===== config.mk =====
export PLATFORM = ihp-sg13g2
export DESIGN_NAME = lsu_mem_requester
export DESIGN_NICKNAME = d
export VERILOG_FILES = /design/src/rtl/lsu_pkg.sv /design/src/rtl/lsu_load_extend.sv /design/src/rtl/lsu_mem_requester.sv
export SDC_FILE = /design/constraint.sdc
export NUM_CORES = 1
export LEC_CHECK = 0
export ABC_AREA = 1
export BUFFER_PORTS_ARGS = -buffer_cell sg13g2_buf_2
export CAP_MARGIN = 30
export CORE_MARGIN = 35
export CORE_UTILIZATION = 53
export CTS_BUF_LIST = sg13g2_buf_4 sg13g2_buf_8
export CTS_CLUSTER_DIAMETER = 30
export DETAILED_ROUTE_END_ITERATION = 12
export PLACE_DENSITY_LB_ADDON = 0.3
export SYNTH_ARGS = -nofsm -noshare
export SYNTH_HDL_FRONTEND = slang
export SYNTH_SLANG_ARGS = --single-unit

===== constraint.sdc =====
create_clock -name clk -period 2.45 [get_ports clk]
set_clock_uncertainty 0.05 [all_clocks]
set_input_delay 0.49 -clock clk [delete_from_list [all_inputs] [get_ports clk]]
set_output_delay 0.49 -clock clk [all_outputs]
set_load 0.02 [all_outputs]

===== src/rtl/lsu_pkg.sv =====
// lsu_pkg: shared definitions for the load/store unit memory requester.
//   - funct3 size/sign codes (LS_B, LS_H, LS_W, LS_BU, LS_HU)
//   - lsu_state_t: requester FSM states
//   - is_aligned / is_illegal: request classification helpers
package lsu_pkg;

  localparam logic [2:0] LS_B  = 3'b000;
  localparam logic [2:0] LS_H  = 3'b001;
  localparam logic [2:0] LS_W  = 3'b010;
  localparam logic [2:0] LS_BU = 3'b100;
  localparam logic [2:0] LS_HU = 3'b101;

  typedef enum logic [1:0] {
    IDLE   = 2'd0,
    ACCESS = 2'd1,
    SPLIT  = 2'd2,
    RESP   = 2'd3
  } lsu_state_t;

  // True when the access fits naturally inside its own size boundary.
  // Only meaningful for legal funct3 codes.
  function automatic logic is_aligned(input logic [2:0] funct3, input logic [1:0] addr_lo);
    logic ok;
    case (funct3)
      LS_B, LS_BU: ok = 1'b1;
      LS_H, LS_HU: ok = ~addr_lo[0];
      LS_W:        ok = (addr_lo == 2'b00);
      default:     ok = 1'b0;
    endcase
    return ok;
  endfunction

  // Reserved size codes, or a store asking for an unsigned (load-only) size.
  function automatic logic is_illegal(input logic we, input logic [2:0] funct3);
    logic bad;
    case (funct3)
      LS_B, LS_H, LS_W: bad = 1'b0;
      LS_BU, LS_HU:     bad = we;
      default:          bad = 1'b1;
    endcase
    return bad;
  endfunction

endpackage


===== src/rtl/lsu_load_extend.sv =====
// lsu_load_extend: sign/zero extension of a right-justified load result.
// Ports:
//   funct3   in  3   size/sign code (lsu_pkg encoding)
//   data_in  in  32  assembled load data, right-justified
//   data_out out 32  extended load data
module lsu_load_extend
  import lsu_pkg::*;
(
  input  logic [2:0]  funct3,
  input  logic [31:0] data_in,
  output logic [31:0] data_out
);

  always_comb begin
    data_out = data_in;
    case (funct3)
      LS_B:    data_out = {{24{data_in[7]}}, data_in[7:0]};
      LS_H:    data_out = {{16{data_in[15]}}, data_in[15:0]};
      LS_BU:   data_out = {24'b0, data_in[7:0]};
      LS_HU:   data_out = {16'b0, data_in[15:0]};
      default: data_out = data_in;
    endcase
  end

endmodule


===== src/rtl/lsu_mem_requester.sv =====
// lsu_mem_requester: initiator side of the data-memory port.
// Accepts one load/store at a time over valid/ready, issues a single memory
// cycle for aligned accesses and a sequence of byte accesses for misaligned
// ones, then returns a one-cycle response.
// Configuration macro: LSU_MISALIGN_TRAP_EN - when defined, misaligned legal
// requests are answered with rsp_err instead of being split.
// Ports:
//   clk, reset (async, active-low)
//   req_valid/req_ready/req_we/req_addr/req_wdata/req_funct3 : core request
//   rsp_valid/rsp_rdata/rsp_err                              : core response
//   mem_addr/mem_wdata/mem_mask/mem_wr_en/mem_rd_en/mem_rdata : memory port
module lsu_mem_requester
  import lsu_pkg::*;
#(
  parameter int ADDR_WIDTH = 32,
  parameter int DATA_WIDTH = 32
) (
  input  logic                  clk,
  input  logic                  reset,
  input  logic                  req_valid,
  output logic                  req_ready,
  input  logic                  req_we,
  input  logic [ADDR_WIDTH-1:0] req_addr,
  input  logic [DATA_WIDTH-1:0] req_wdata,
  input  logic [2:0]            req_funct3,
  output logic                  rsp_valid,
  output logic [DATA_WIDTH-1:0] rsp_rdata,
  output logic                  rsp_err,
  output logic [ADDR_WIDTH-1:0] mem_addr,
  output logic [DATA_WIDTH-1:0] mem_wdata,
  output logic [2:0]            mem_mask,
  output logic                  mem_wr_en,
  output logic                  mem_rd_en,
  input  logic [DATA_WIDTH-1:0] mem_rdata
);

  lsu_state_t            state;
  logic                  cap_we;
  logic                  cap_err;
  logic [ADDR_WIDTH-1:0] cap_addr;
  logic [DATA_WIDTH-1:0] cap_wdata;
  logic [2:0]            cap_funct3;
  logic [DATA_WIDTH-1:0] result;
  logic [DATA_WIDTH-1:0] ext_data;

`ifndef LSU_MISALIGN_TRAP_EN
  logic [1:0] idx;
  logic [1:0] split_last;

  // Halfwords need two byte accesses, words four.
  assign split_last = (cap_funct3[1:0] == 2'b01) ? 2'd1 : 2'd3;
`endif

  lsu_load_extend u_ext (
    .funct3  (cap_funct3),
    .data_in (result),
    .data_out(ext_data)
  );

  // Request capture and sequencing. The result register is cleared on capture
  // so split loads can fill it byte by byte.
  always_ff @(posedge clk or negedge reset) begin
    if (!reset) begin
      state      <= IDLE;
      cap_we     <= 1'b0;
      cap_err    <= 1'b0;
      cap_addr   <= '0;
      cap_wdata  <= '0;
      cap_funct3 <= 3'b000;
      result     <= '0;
`ifndef LSU_MISALIGN_TRAP_EN
      idx        <= 2'd0;
`endif
    end else begin
      case (state)
        IDLE: begin
          if (req_valid) begin
            cap_we     <= req_we;
            cap_addr   <= req_addr;
            cap_wdata  <= req_wdata;
            cap_funct3 <= req_funct3;
            result     <= '0;
`ifndef LSU_MISALIGN_TRAP_EN
            idx        <= 2'd0;
`endif
            if (is_illegal(req_we, req_funct3)) begin
              cap_err <= 1'b1;
              state   <= RESP;
            end else if (is_aligned(req_funct3, req_addr[1:0])) begin
              cap_err <= 1'b0;
              state   <= ACCESS;
            end else begin
`ifdef LSU_MISALIGN_TRAP_EN
              cap_err <= 1'b1;
              state   <= RESP;
`else
              cap_err <= 1'b0;
              state   <= SPLIT;
`endif
            end
          end
        end
        ACCESS: begin
          if (!cap_we) begin
            result <= mem_rdata;
          end
          state <= RESP;
        end
`ifndef LSU_MISALIGN_TRAP_EN
        SPLIT: begin
          if (!cap_we) begin
            result[{idx, 3'b000} +: 8] <= mem_rdata[7:0];
          end
          if (idx == split_last) begin
            state <= RESP;
          end else begin
            idx <= idx + 2'd1;
          end
        end
`endif
        RESP:    state <= IDLE;
        default: state <= IDLE;
      endcase
    end
  end

  // Core-side handshake and response. Data is forced to zero for stores and
  // errored requests so the core never sees stale load data.
  always_comb begin
    req_ready = (state == IDLE);
    rsp_valid = (state == RESP);
    rsp_err   = (state == RESP) && cap_err;
    rsp_rdata = '0;
    if ((state == RESP) && !cap_err && !cap_we) begin
      rsp_rdata = ext_data;
    end
  end

  // Memory-side drive. Everything idles at zero outside the access states,
  // and exactly one of the enables is high inside them.
  always_comb begin
    mem_addr  = '0;
    mem_wdata = '0;
    mem_mask  = 3'b000;
    mem_wr_en = 1'b0;
    mem_rd_en = 1'b0;
    case (state)
      ACCESS: begin
        mem_addr  = cap_addr;
        mem_mask  = cap_funct3;
        mem_wdata = cap_wdata;
        mem_wr_en = cap_we;
        mem_rd_en = ~cap_we;
      end
`ifndef LSU_MISALIGN_TRAP_EN
      SPLIT: begin
        mem_addr  = cap_addr + ADDR_WIDTH'(idx);
        mem_mask  = cap_we ? LS_B : LS_BU;
        mem_wr_en = cap_we;
        mem_rd_en = ~cap_we;
        if (cap_we) begin
          mem_wdata = {{(DATA_WIDTH-8){1'b0}}, cap_wdata[{idx, 3'b000} +: 8]};
        end
      end
`endif
      default: begin
        mem_addr  = '0;
      end
    endcase
  end

endmodule

===== ihp-sg13g2_excerpts/config.mk =====
# Some lines of ihp-sg13g2/config.mk
# A value set with ?= is a default, which the design's own settings replace.
export DONT_USE_CELLS += \
sg13g2_lgcp_1 \
sg13g2_sighold \
sg13g2_slgcp_1 \
sg13g2_dfrbp_2
export MIN_ROUTING_LAYER    ?= Metal2
export MAX_ROUTING_LAYER    ?= Metal5

===== ihp-sg13g2_excerpts/tech.lef =====
# Some lines of ihp-sg13g2/lef/sg13g2_tech.lef
LAYER Metal2
  TYPE ROUTING ;
  DIRECTION VERTICAL ;
  PITCH 0.48 ;
  WIDTH 0.20 ;
END Metal2
LAYER Metal3
  TYPE ROUTING ;
  DIRECTION HORIZONTAL ;
  PITCH 0.42 ;
  WIDTH 0.20 ;
END Metal3
LAYER Metal4
  TYPE ROUTING ;
  DIRECTION VERTICAL ;
  PITCH 0.48 ;
  WIDTH 0.20 ;
END Metal4
LAYER Metal5
  TYPE ROUTING ;
  DIRECTION HORIZONTAL ;
  PITCH 0.42 ;
  WIDTH 0.20 ;
END Metal5
# Some lines of ihp-sg13g2/lef/sg13g2_stdcell.lef
SITE CoreSite
  CLASS CORE ;
  SIZE 0.48 BY 3.78 ;
END CoreSite

===== ihp-sg13g2_excerpts/setRC.tcl =====
# Some lines of ihp-sg13g2/setRC.tcl
# Resistance in kohm and capacitance in pF, per um of wire. Final timing uses extracted values instead.
set_layer_rc -layer Metal2 -resistance 2.53519E-03 -capacitance 1.69121E-04
set_layer_rc -layer Metal3 -resistance 1.54329E-03 -capacitance 1.82832E-04
set_layer_rc -layer Metal4 -resistance 6.31424E-04 -capacitance 1.66454E-04
set_layer_rc -layer Metal5 -resistance 6.84051E-04 -capacitance 8.57431E-05
set_wire_rc -signal -resistance 2.07259E-03 -capacitance 1.73072E-04
set_wire_rc -clock -resistance 2.48603E-03 -capacitance 1.44812E-04

===== ihp-sg13g2_excerpts/cells.lib =====
/* Parts of the Liberty data used for synthesis and timing (excerpt, values as in the source).
   Cells: for some kinds of gate, the type with the most total area after synthesis of run 1. Some
   cells of the worst setup path after synthesis of run 1 are included. Some of that path's arcs
   have their delay table, in full. Further tables are examples, with their first few index points
   only. Everything else is left out. */
/* ihp-sg13g2/lib/sg13g2_stdcell_typ_1p20V_25C.lib */
library (sg13g2_stdcell_typ_1p20V_25C) {
  delay_model : table_lookup;
  capacitive_load_unit (1,pf);
  leakage_power_unit : "1pW";
  time_unit : "1ns";
  voltage_unit : "1V";
  nom_temperature : 25;
  nom_voltage : 1.2;
  operating_conditions (sg13g2_stdcell_typ_1p20V_25C) {
    process : 1;
    temperature : 25;
    voltage : 1.2;
  }
  power_lut_template (POWER_7x7ds1) {
    variable_1 : input_transition_time;
    variable_2 : total_output_net_capacitance;
  }
  lu_table_template (TIMING_DELAY_7x7ds1) {
    variable_1 : input_net_transition;
    variable_2 : total_output_net_capacitance;
  }
  power_lut_template (passive_POWER_7x1ds1) {
    variable_1 : input_transition_time;
  }
  cell (sg13g2_a21oi_1) {
    area : 9.072;
    cell_leakage_power : 114.477;
    pin (Y) {
      direction : "output";
      function : "!((A1*A2)+B1)";
    }
    pin (A1) {
      direction : "input";
      capacitance : 0.00301392;
    }
    pin (A2) {
      direction : "input";
      capacitance : 0.00304949;
    }
    pin (B1) {
      direction : "input";
      capacitance : 0.00287829;
    }
  }
  cell (sg13g2_dfrbpq_1) {
    area : 48.9888;
    cell_leakage_power : 510.516;
    pin (Q) {
      direction : "output";
      function : "IQ";
    }
    pin (CLK) {
      direction : "input";
      capacitance : 0.00276968;
      internal_power () {
        rise_power (passive_POWER_7x1ds1) {
          index_1 ("0.0186, 0.0966");
          values ( \
            "0.0110468, 0.0106605" \
          );
        }
      }
    }
    pin (D) {
      direction : "input";
      capacitance : 0.00141962;
    }
    pin (RESET_B) {
      direction : "input";
      capacitance : 0.00508666;
    }
    ff (IQ,IQN) {
      clear : "RESET_B'";
      clocked_on : "CLK";
      next_state : "D";
    }
  }
  cell (sg13g2_inv_1) {
    area : 5.4432;
    pin (Y) {
      direction : "output";
      function : "!(A)";
      timing () {
        related_pin : "A";
        timing_sense : negative_unate;
        timing_type : combinational;
        cell_rise (TIMING_DELAY_7x7ds1) {
          index_1 ("0.0186, 0.0966, 0.174, 0.3294, 0.6408, 1.263, 2.5074");
          index_2 ("0.001, 0.0234, 0.039, 0.0648, 0.108, 0.18, 0.3");
          values ( \
            "0.0205647, 0.0848969, 0.128137, 0.199515, 0.318905, 0.518173, 0.849492", \
            "0.0398334, 0.127379, 0.172342, 0.243951, 0.363448, 0.563548, 0.894211", \
            "0.0494593, 0.16103, 0.211237, 0.285953, 0.405855, 0.604919, 0.93662", \
            "0.06145, 0.213087, 0.276414, 0.363301, 0.491278, 0.693125, 1.02497", \
            "0.0755205, 0.288689, 0.374069, 0.487653, 0.64212, 0.86334, 1.20383", \
            "0.0904964, 0.386189, 0.508826, 0.663145, 0.869187, 1.1435, 1.52963", \
            "0.103076, 0.507299, 0.680755, 0.904929, 1.19043, 1.56201, 2.05537" \
          );
        }
      }
    }
    pin (A) {
      direction : "input";
      capacitance : 0.00286745;
    }
  }
  cell (sg13g2_mux2_1) {
    area : 18.144;
    cell_leakage_power : 246.339;
    pin (X) {
      direction : "output";
      function : "(!S*A0)+(S*A1)";
      internal_power () {
        related_pin : "S";
        rise_power (POWER_7x7ds1) {
          index_1 ("0.0186, 0.0966, 0.174");
          index_2 ("0.001, 0.0234, 0.039");
          values ( \
            "0.00907677, 0.00945737, 0.00948487", \
            "0.00898543, 0.00934673, 0.00940513", \
            "0.00895423, 0.00924473, 0.00930633" \
          );
        }
      }
    }
    pin (A0) {
      direction : "input";
      capacitance : 0.00278055;
    }
    pin (A1) {
      direction : "input";
      capacitance : 0.00288461;
    }
    pin (S) {
      direction : "input";
      capacitance : 0.00505031;
    }
  }
  cell (sg13g2_nor2_1) {
    area : 7.2576;
    cell_leakage_power : 82.9235;
    pin (Y) {
      direction : "output";
      function : "!(A+B)";
    }
    pin (A) {
      direction : "input";
      capacitance : 0.00304068;
    }
    pin (B) {
      direction : "input";
      capacitance : 0.00291906;
    }
  }
  cell (sg13g2_nor2b_1) {
    area : 9.072;
    pin (Y) {
      direction : "output";
      function : "!(A+!B_N)";
      timing () {
        related_pin : "A";
        timing_sense : negative_unate;
        timing_type : combinational;
        cell_rise (TIMING_DELAY_7x7ds1) {
          index_1 ("0.0186, 0.0966, 0.174, 0.3294, 0.6408, 1.263, 2.5074");
          index_2 ("0.001, 0.0234, 0.039, 0.0648, 0.108, 0.18, 0.3");
          values ( \
            "0.035322, 0.168088, 0.258256, 0.406608, 0.655046, 1.06863, 1.75833", \
            "0.0582541, 0.20336, 0.293643, 0.442558, 0.691437, 1.1055, 1.79641", \
            "0.0706163, 0.236802, 0.328509, 0.477004, 0.725775, 1.13966, 1.83025", \
            "0.0874777, 0.29499, 0.396034, 0.549591, 0.798989, 1.21307, 1.90281", \
            "0.110197, 0.382883, 0.507566, 0.682776, 0.945476, 1.363, 2.05223", \
            "0.139934, 0.503086, 0.664438, 0.88547, 1.19399, 1.64713, 2.34657", \
            "0.178388, 0.659803, 0.878622, 1.17002, 1.56731, 2.11396, 2.89765" \
          );
        }
      }
    }
    pin (A) {
      direction : "input";
      capacitance : 0.00292348;
    }
    pin (B_N) {
      direction : "input";
      capacitance : 0.00226593;
    }
  }
  cell (sg13g2_o21ai_1) {
    area : 9.072;
    cell_leakage_power : 126.64;
    pin (Y) {
      direction : "output";
      function : "!((A1+A2)*B1)";
    }
    pin (A1) {
      direction : "input";
      capacitance : 0.00337155;
    }
    pin (A2) {
      direction : "input";
      capacitance : 0.0033406;
    }
    pin (B1) {
      direction : "input";
      capacitance : 0.00320963;
    }
  }
}

# == Use of the excerpt's cells after synthesis of run 1 ==
# synth_cell_usage
cell_type,n,area_um2
dfrbpq_1,105,5143.8
mux2_1,43,780.2
nor2_1,107,776.6
o21ai_1,75,680.4
a21oi_1,56,508.0
inv_1,63,342.9
nor2b_1,37,335.7
other types (21),213,1893.3
total,699,10460.8

# == Slew, load and delay along the worst setup path after synthesis of run 1 ==
# Ideal clock, no wire load.
# synth_path_start
path_type,register -> output
launch_clk_at_ns,0.0000
# synth_arcs
cell_type,pins,edges,input_slew_ns,load_cap_pF,arc_delay_ns,out_arrival_ns
dfrbpq_1,CLK->Q,rise->rise,0.0000,0.0173,0.1948,0.1948
buf_16,A->X,rise->rise,0.0798,0.0268,0.0907,0.2855
nand2_2,A->Y,rise->fall,0.0235,0.0084,0.0456,0.3311
o21ai_1,A1->Y,fall->rise,0.0420,0.0084,0.1273,0.4584
nand4_1,A->Y,rise->fall,0.1202,0.0137,0.1968,0.6552
nor3_2,C->Y,fall->rise,0.1914,0.0148,0.1563,0.8116
nand2_1,A->Y,rise->fall,0.1490,0.0028,0.0720,0.8836
inv_1,A->Y,fall->rise,0.0520,0.0089,0.0551,0.9387
nand2_1,A->Y,rise->fall,0.0499,0.0057,0.0604,0.9991
nor2b_1,A->Y,fall->rise,0.0496,0.0126,0.1159,1.1150
a21oi_1,A1->Y,rise->fall,0.1247,0.0028,0.0846,1.1995
nor3_1,C->Y,fall->rise,0.0557,0.0200,0.2391,1.4386
# synth_capture
t_arrival_ns,1.4386
required_time_ns,1.9100
setup_slack_ns,0.4714

==> results of run 1 <==
how the worst min path moves through the flow:
stage	endpoint	depth (start not counted)	slack, ps	start
floorplan	result[10]$_DFFE_PN0P_	2	220	result[10]$_DFFE_PN0P_
global placement	result[8]$_DFFE_PN0P_	2	230	result[8]$_DFFE_PN0P_
detailed placement	result[9]$_DFFE_PN0P_	2	230	result[9]$_DFFE_PN0P_
CTS	result[9]$_DFFE_PN0P_	2	240	result[9]$_DFFE_PN0P_
global route	cap_wdata[5]$_DFFE_PN0P_	2	260	cap_wdata[5]$_DFFE_PN0P_
finish	result[29]$_DFFE_PN0P_	2	240	result[29]$_DFFE_PN0P_
cells by family (layout without fill, tap and decap cells):
family	after synthesis	after routing
flip-flops	105	105
AO/OA/AOI/OAI	159	159
AND/OR/NAND/NOR	286	286
buffers and inverters	104	378
XOR/XNOR	2	2
multiplexers	43	43
Yosys cell counts, drive strengths merged:
cell | n | area (um^2)
nor2 | 109 | 798.3
dfrbpq | 105 | 5144
o21ai | 75 | 680.4
nand2 | 67 | 489.9
inv | 63 | 342.9
a21oi | 56 | 508.0
mux2 | 43 | 780.2
buf | 41 | 339.3
nor2b | 38 | 348.4
nor3 | 33 | 313.9
a22oi | 26 | 282.1
nand3 | 26 | 235.9
nand2b | 4 | 41.73
nand3b | 3 | 38.10
nand4 | 3 | 32.66
and2 | 2 | 18.14
a21o | 1 | 12.70
a221oi | 1 | 14.52
nor4 | 1 | 10.89
xnor2 | 1 | 14.52
xor2 | 1 | 14.52
state kept, by name (all words and copies together) (netlist names):
register	cells
cap_addr	32
cap_wdata	32
result	32
cap_funct3	3
idx	2
state	2
cap_err	1
cap_we	1
layer usage:
metal / share of wire [%] / up-vias
Metal1: - / 2965
Metal2: 52 / 2621
Metal3: 44 / 185
Metal4: 3.3 / 2
Metal5: 0.0067 / -
where the power goes:
| part | internal (W) | total, W | switching [W] |
|---|---|---|---|
| Clock | 0.000515 | 0.000935 | 0.000420 |
| Combinational | 0.00122 | 0.00310 | 0.00188 |
| Sequential | 0.00336 | 0.00369 | 0.000328 |
worst min-delay path: stages (launching register included):
cell and delay (ps):
dfrbpq_1 180, o21ai_1 40, o21ai_1 40
area by class of cell:
cell class / count / area [um^2]
clock buffer: 17 / 401.0
sequential: 105 / 5151
multi-input combinational: 490 / 4658
inverter: 63 / 344.7
clock inverter: 7 / 38.10
fill: 937 / 5977
timing repair buffer: 291 / 2504
timing repair:
item,in CTS,in global routing
hold buffers,0,0
setup buffers,4,12
pin swaps,3,7
setup endpoints to repair,2,15
gates resized for setup,0,11
per-stage QoR:
step	hold slack [ps]	util [%]	std cells	power, W	setup WS (ps)
after floorplan	220.2	-	699	0.005599	471.4
after global placement	231.0	65.52	933	0.006656	257.0
after detailed placement	234.6	65.52	933	0.006750	168.2
after CTS	244.6	67.97	961	0.007690	3.625
after global routing	255.8	68.66	973	0.008144	-47.69
final	244.4	68.66	973	0.007716	77.55
==> impl_metrics.toml, run 1 <==
[status]
run_status = "finished with violations"
violations = "max-fanout violations"

[floorplanning]
dieWidth_um = 210.5
taps = 0
core-area_mm2 = 0.01907
start_util_pct = 54.85
ioPinCount = 207
die-area_mm2 = 0.04431
rows = 36
die_y_um = 210.5

[final_layout]
layout_common_cells = "buf_2, nor2_1, dfrbpq_1"
nNetsFinal = 1071
diodes = 0
drive_gt1_share_pct = 24.87
syn2layout_area_growth_pct = 25.18
final_cell_area_mm2 = 0.01310
final_common_cell = "buf_2"

[synth]
syn-num-nets = 802
synth_cells = 699
synthMuxAreaShare_pct = 7.458
yosysWarnings = 1
synth_comb_area_leader = "simple AND/OR/NAND/NOR gates"
syn_avg_cell_area_um2 = 14.97
synth_area_mm2 = 0.01046
seq_area_frac_synth_pct = 49.17
synth_compound_area_share_pct = 14.32
synthXorXnorAreaFrac_pct = 0.2775
synthSimpleGateAreaFrac_pct = 22.25
ys_seq_elements = 105
synth.distinct_cells = 28

[drt]
viasPerCell = 5.933
wl_um = 29660
dr.pass1.iters = 4
drc = 0
ant_nets = 0
metal2Wirelength_um = 15490
vias = 5773
drtIter0Drc = 424
metal4_wirelength_um = 989
wire_per_inst_um = 30.49
wl_metal3_um = 13180

[setup_path]
reg2reg_setup_slack_ps = 530
worstPathMaxFanout = 6
arrival_ps = 1830
start_kind = "flop"
cp.buffers_inverters = 2
r2r_start = "state[0]$_DFFE_PN0P_"
slowest_delay_ps = 210
crit_family = "simple AND/OR/NAND/NOR gates"
crit_path_end_kind = "output port"
r2r_end = "result[14]$_DFFE_PN0P_"
critical_path.endpoint = "mem_addr[31]"
path_cells = "nand2_2 -> o21ai_1 -> nand4_1 -> buf_1 -> nor3_2 -> nand4_1 -> nor3_2 -> nand3_1 -> nand2b_2 -> nor2b_2 -> buf_8"
required_ps = 1910
worstSetupPathDepth = 11
startpoint = "idx[0]$_DFFE_PN0P_"
r2r_cells = 10
critical_path_class = "flop to output port"
critPathSlowestCell = "dfrbpq_2"

[global_routing]
grt_pass1_vias = 5690
grt_pass1_wl_um = 42420
busiest_layer = "Metal2"
grt_use_metal3_pct = 13.57
use_metal4_pct = 0
antenna_found_initial = 0
grt_max_degree = 17
overflow = 0
metal2_usage_pct = 21.14
track_usage_pct = 8.498

[sta]
tightest_slew_ps = 489.9
hold_viol_final = 0
rsz0062_at_grt = "yes"
finalWorstPathRequiredPeriod_ps = 2372
tns_ps = 0
drv_fanout = 1
slew_headroom_pct = 80.46
setup_violations = 0
slew_violations = 0
final.period_utilization_pct = 96.83
max_freq_mhz = 421.5

[power_and_ir_drop]
p_per_area_mw_per_mm2 = 589.2
total_leakage_power_nw = 458.7
irDropWorstVdd_mv = 6.804

[placed_design]
dp_hpwl_um = 24900
finalWeightedCongestion = 0.6092
placed_area_mm2 = 0.01250
io_buffers = 206

[flow_run]
maxCapViolations = 0

[cts]
htree_levels = 4
cts_buffers = 17
clk_latency_ps = 230
clk_pin_slew_ps = 30
cts_sinks = 105
cts-root-buf = "buf_8"
cts_max_path_buffers = 2
cts_tree = "done"

[hold_path]
min_path_type = "flop to flop"
No activity file was read; power rests on OpenSTA's default activity.
==> run 2: changes to the inputs <==
Settings changed: CORE_UTILIZATION 53 to 52, CTS_BUF_LIST sg13g2_buf_4 sg13g2_buf_8 to sg13g2_buf_16, SKIP_CTS_REPAIR_TIMING set to 1.
==> impl_metrics.toml, run 2 (same netlist as run 1, synthesis figures left out) <==
[global_routing]
track_usage_pct = 8.405
overflow = 0
grt_pass1_wl_um = 42300
antenna_found_initial = 0
grt_pass1_vias = 5807
grt_max_degree = 17

[cts]
clk_pin_slew_ps = 30
htree_levels = 4
cts-root-buf = "buf_16"
cts_tree = "done"
cts_sinks = 105
clk_latency_ps = 220
cts_buffers = 17
cts_max_path_buffers = 2

[final_layout]
num-fill-cells = 921
final_common_cell = "buf_2"
nNetsFinal = 1072
regArea_mm2 = 0.005151
reg_top3 = "cap_addr x32, cap_wdata x32, result x32"
diodes = 0
multi_input_area_mm2 = 0.004647
drive_gt1_share_pct = 24.54
syn2layout_area_growth_pct = 28.74
layout_common_cells = "buf_2, nor2_1, dfrbpq_1"

[hold_path]
hold_depth = 2
min_from = "result[12]$_DFFE_PN0P_"
min_path_type = "flop to flop"
min_delay_worst_endpoint = "result[12]$_DFFE_PN0P_"

[drt]
dr.pass1.iters = 4
wl_metal3_um = 13640
wire_per_inst_um = 30.57
drtIter0Drc = 307
vias = 5746
drc = 0
viasPerCell = 5.899
metal4_wirelength_um = 939
metal2Wirelength_um = 15200
ant_nets = 0
wl_um = 29780

[flow_run]
maxCapViolations = 0

[floorplanning]
die-area_mm2 = 0.04488
start_util_pct = 54.29
rows = 36
dieWidth_um = 211.8
die_y_um = 211.8
ioPinCount = 207
core-area_mm2 = 0.01927
taps = 0

[placed_design]
dp_hpwl_um = 24890
io_buffers = 206
finalWeightedCongestion = 0.6011

[setup_path]
arrival_ps = 1820
reg2reg_setup_slack_ps = 730
start_kind = "flop"
r2r_start = "state[0]$_DFFE_PN0P_"
r2r_cells = 10
worstPathMaxFanout = 4
critical_path_class = "flop to output port"
crit_path_end_kind = "output port"
required_ps = 1910
r2r_end = "result[11]$_DFFE_PN0P_"

[power_and_ir_drop]
p_per_area_mw_per_mm2 = 617.0
total_leakage_power_nw = 460.1
power.total_w = 0.008311
irDropWorstVdd_mv = 7.128

[sta]
setup_violations = 0
whs_ps = 239.8
final.period_utilization_pct = 96.22
tightest_slew_ps = 375.8
max_freq_mhz = 424.2
tns_ps = 0
slew_headroom_pct = 85.01
slew_violations = 0
drv_fanout = 1
finalWorstPathRequiredPeriod_ps = 2357
hold_viol_final = 0

[status]
violations = "max-fanout violations"
run_status = "finished with violations"
[run 2: cell types whose count changed in the layout (fill, tap and decap cells not counted), sizes merged]
| cell | previous run | this run |
|---|---|---|
| buf | 308 | 309 |
[run 2: worst max path at each step]
stage | endpoint | depth (start not counted) | from
2_1_floorplan | mem_addr[25] | 11 | idx[0]$_DFFE_PN0P_
3_3_place_gp | mem_addr[31] | 10 | idx[0]$_DFFE_PN0P_
3_5_place_dp | mem_addr[31] | 10 | idx[0]$_DFFE_PN0P_
4_1_cts | mem_addr[31] | 10 | idx[0]$_DFFE_PN0P_
5_1_grt | mem_addr[31] | 11 | idx[1]$_DFFE_PN0P_
6_report | mem_addr[31] | 11 | idx[0]$_DFFE_PN0P_
[run 2: final cells by class]
cell class | count | share of cell area [%]
inverter | 63 | 2.560
multi-input combinational | 490 | 34.50
sequential | 105 | 38.25
timing repair buffer | 292 | 18.69
clock buffer | 17 | 5.725
clock inverter | 7 | 0.2829
[run 2: where the power goes]
group / total [W] / switching [W] / internal, W
Sequential: 0.00369 / 0.000324 / 0.00336
Combinational: 0.00311 / 0.00189 / 0.00122
Clock: 0.00151 / 0.000503 / 0.00101
[run 2: layer usage]
metal / global-route usage (%) / up-vias / share of wire, %
Metal5: 0 / - / 0
Metal4: 0 / 0 / 3.2
Metal3: 14.02 / 157 / 46
Metal2: 20.20 / 2622 / 51
Metal1: - / 2967 / -
[run 2: through the flow]
stage	utilization (%)	setup WS, ps	cell area (um^2)	instances
floorplan	-	471.4	10460	699
global placement	64.83	248.7	12490	933
finish	69.90	92.59	13470	974
global route	69.90	-37.36	13470	974
CTS	69.03	-71.28	13300	957
detailed placement	64.83	187.7	12490	933
[run 2: worst max-delay path, stage by stage (launching register included)]
cell	delay (ps)
dfrbpq_2	200
nand2_2	60
o21ai_1	140
nand4_1	140
buf_2	120
nor3_2	160
nand4_1	200
nor3_2	180
nand3_1	140
nand2b_2	50
nor2b_2	120
buf_8	90
==> run 3: changes to the inputs <==
Clock period 2.45 ns to 2.6 ns, I/O delays scaled along.
==> impl_metrics.toml, run 3 (same netlist as run 1, synthesis figures left out) <==
[global_routing]
grt_max_degree = 17
antenna_found_initial = 0
grt_pass1_wl_um = 42310
grt_pass1_vias = 5713
overflow = 0
track_usage_pct = 8.447

[setup_path]
r2r_start = "state[0]$_DFFE_PN0P_"
r2r_end = "result[8]$_DFFE_PN0P_"
critical_path_class = "flop to output port"
cp.buffers_inverters = 2
critPathSlowestCell = "nand4_1"
reg2reg_setup_slack_ps = 750
crit_family = "simple AND/OR/NAND/NOR gates"
slowest_delay_ps = 230
r2r_cells = 10
required_ps = 2030
path_cells = "nand2_2 -> o21ai_1 -> nand4_1 -> buf_2 -> nor3_2 -> nand4_1 -> nor3_2 -> nand3_1 -> nand2b_2 -> nor2b_2 -> buf_8"
worstPathMaxFanout = 7
start_kind = "flop"
arrival_ps = 1930
crit_path_end_kind = "output port"

[final_layout]
num-fill-cells = 937
layout_common_cells = "buf_2, nor2_1, dfrbpq_1"
diodes = 0
reg_top3 = "cap_addr x32, cap_wdata x32, result x32"
final_common_cell = "buf_2"
drive_gt1_share_pct = 24.61
nNetsFinal = 1065
syn2layout_area_growth_pct = 28.18

[floorplanning]
die-area_mm2 = 0.04488
ioPinCount = 207
core-area_mm2 = 0.01927
dieWidth_um = 211.8
taps = 0
rows = 36
die_y_um = 211.8
start_util_pct = 54.29

[sta]
slew_violations = 0
setup_ws_ps = 97.41
max_freq_mhz = 399.6
whs_ps = 240.3
rsz0062_at_grt = "yes"
setup_violations = 0
finalWorstPathRequiredPeriod_ps = 2503
final.period_utilization_pct = 96.25
drv_fanout = 1
tightest_slew_ps = 497.9
slew_headroom_pct = 80.14
hold_viol_final = 0

[cts]
cts_buffers = 17
cts_sinks = 105
clk_latency_ps = 230
clk_pin_slew_ps = 30
cts_tree = "done"
htree_levels = 4
cts-root-buf = "buf_16"
cts_max_path_buffers = 2

[placed_design]
io_buffers = 206
dp_hpwl_um = 25010
pre_cts_slack_ps = 294.3
finalWeightedCongestion = 0.6038

[power_and_ir_drop]
p_per_area_mw_per_mm2 = 583.0
irDropWorstVdd_mv = 10.92
total_leakage_power_nw = 460.8
power.total_w = 0.007819

[hold_path]
min_delay_worst_endpoint = "result[12]$_DFFE_PN0P_"
min_from = "result[12]$_DFFE_PN0P_"
min_path_type = "flop to flop"
hold_depth = 2

[drt]
metal2Wirelength_um = 15400
wl_um = 29920
drtIter0Drc = 401
metal4_wirelength_um = 914
ant_nets = 0
dr.pass1.iters = 5
drc = 0
wire_per_inst_um = 30.94
vias = 5762
viasPerCell = 5.959
wl_metal3_um = 13610

[status]
violations = "max-fanout violations"
run_status = "finished with violations"

[flow_run]
maxCapViolations = 0
## run 3: changes by cell type in the layout (fill, tap and decap cells not counted), sizes merged
cell / change
buf: -7
## run 3: cell type report
| cell class | instances | area, um^2 | area share [%] |
|---|---|---|---|
| sequential | 105 | 5149 | 38.40 |
| clock inverter | 7 | 38.10 | 0.2841 |
| timing repair buffer | 285 | 2462 | 18.36 |
| clock buffer | 17 | 771.1 | 5.750 |
| inverter | 63 | 342.9 | 2.557 |
| multi-input combinational | 490 | 4647 | 34.65 |
## run 3: worst reg2reg max path, stage by stage, from the launching register on
cell	delay (ps)
dfrbpq_1	220
inv_1	120
nand2_1	70
inv_1	100
nor2_1	220
nor2_1	110
nor2b_1	270
buf_1	220
buf_1	180
o21ai_1	90
o21ai_1	60
## run 3: stage by stage
step	instance area, um^2	instances	setup TNS (ps)	utilization [%]
finish	13410	967	0	69.60
global route	13410	967	-228.8	69.60
CTS	13310	957	0	69.05
detailed placement	12500	933	0	64.85
global placement	12500	933	0	64.85
floorplan	10460	699	0	-
## run 3: worst max-delay path by stage
stage	from	end	slack [ps]	cells past startpoint
2_1_floorplan	idx[0]$_DFFE_PN0P_	mem_addr[25]	590	11
3_3_place_gp	idx[0]$_DFFE_PN0P_	mem_addr[31]	370	10
3_5_place_dp	idx[0]$_DFFE_PN0P_	mem_addr[31]	290	10
4_1_cts	idx[0]$_DFFE_PN0P_	mem_addr[31]	40	10
5_1_grt	idx[0]$_DFFE_PN0P_	mem_addr[31]	-100	11
6_report	idx[0]$_DFFE_PN0P_	mem_addr[31]	100	11
## run 3: power by group
group / internal [W] / switching [W] / total (W)
clock: 0.000951 / 0.000472 / 0.00142
sequential: 0.00317 / 0.000308 / 0.00347
combinational: 0.00114 / 0.00178 / 0.00292
## run 3: routing by layer
| layer | track usage [%] | vias up | part of all wire [%] |
|---|---|---|---|
| Metal1 | - | 2958 | - |
| Metal2 | 20.63 | 2643 | 51 |
| Metal3 | 13.83 | 161 | 45 |
| Metal4 | 0 | 0 | 3.1 |
| Metal5 | 0 | - | 0 |
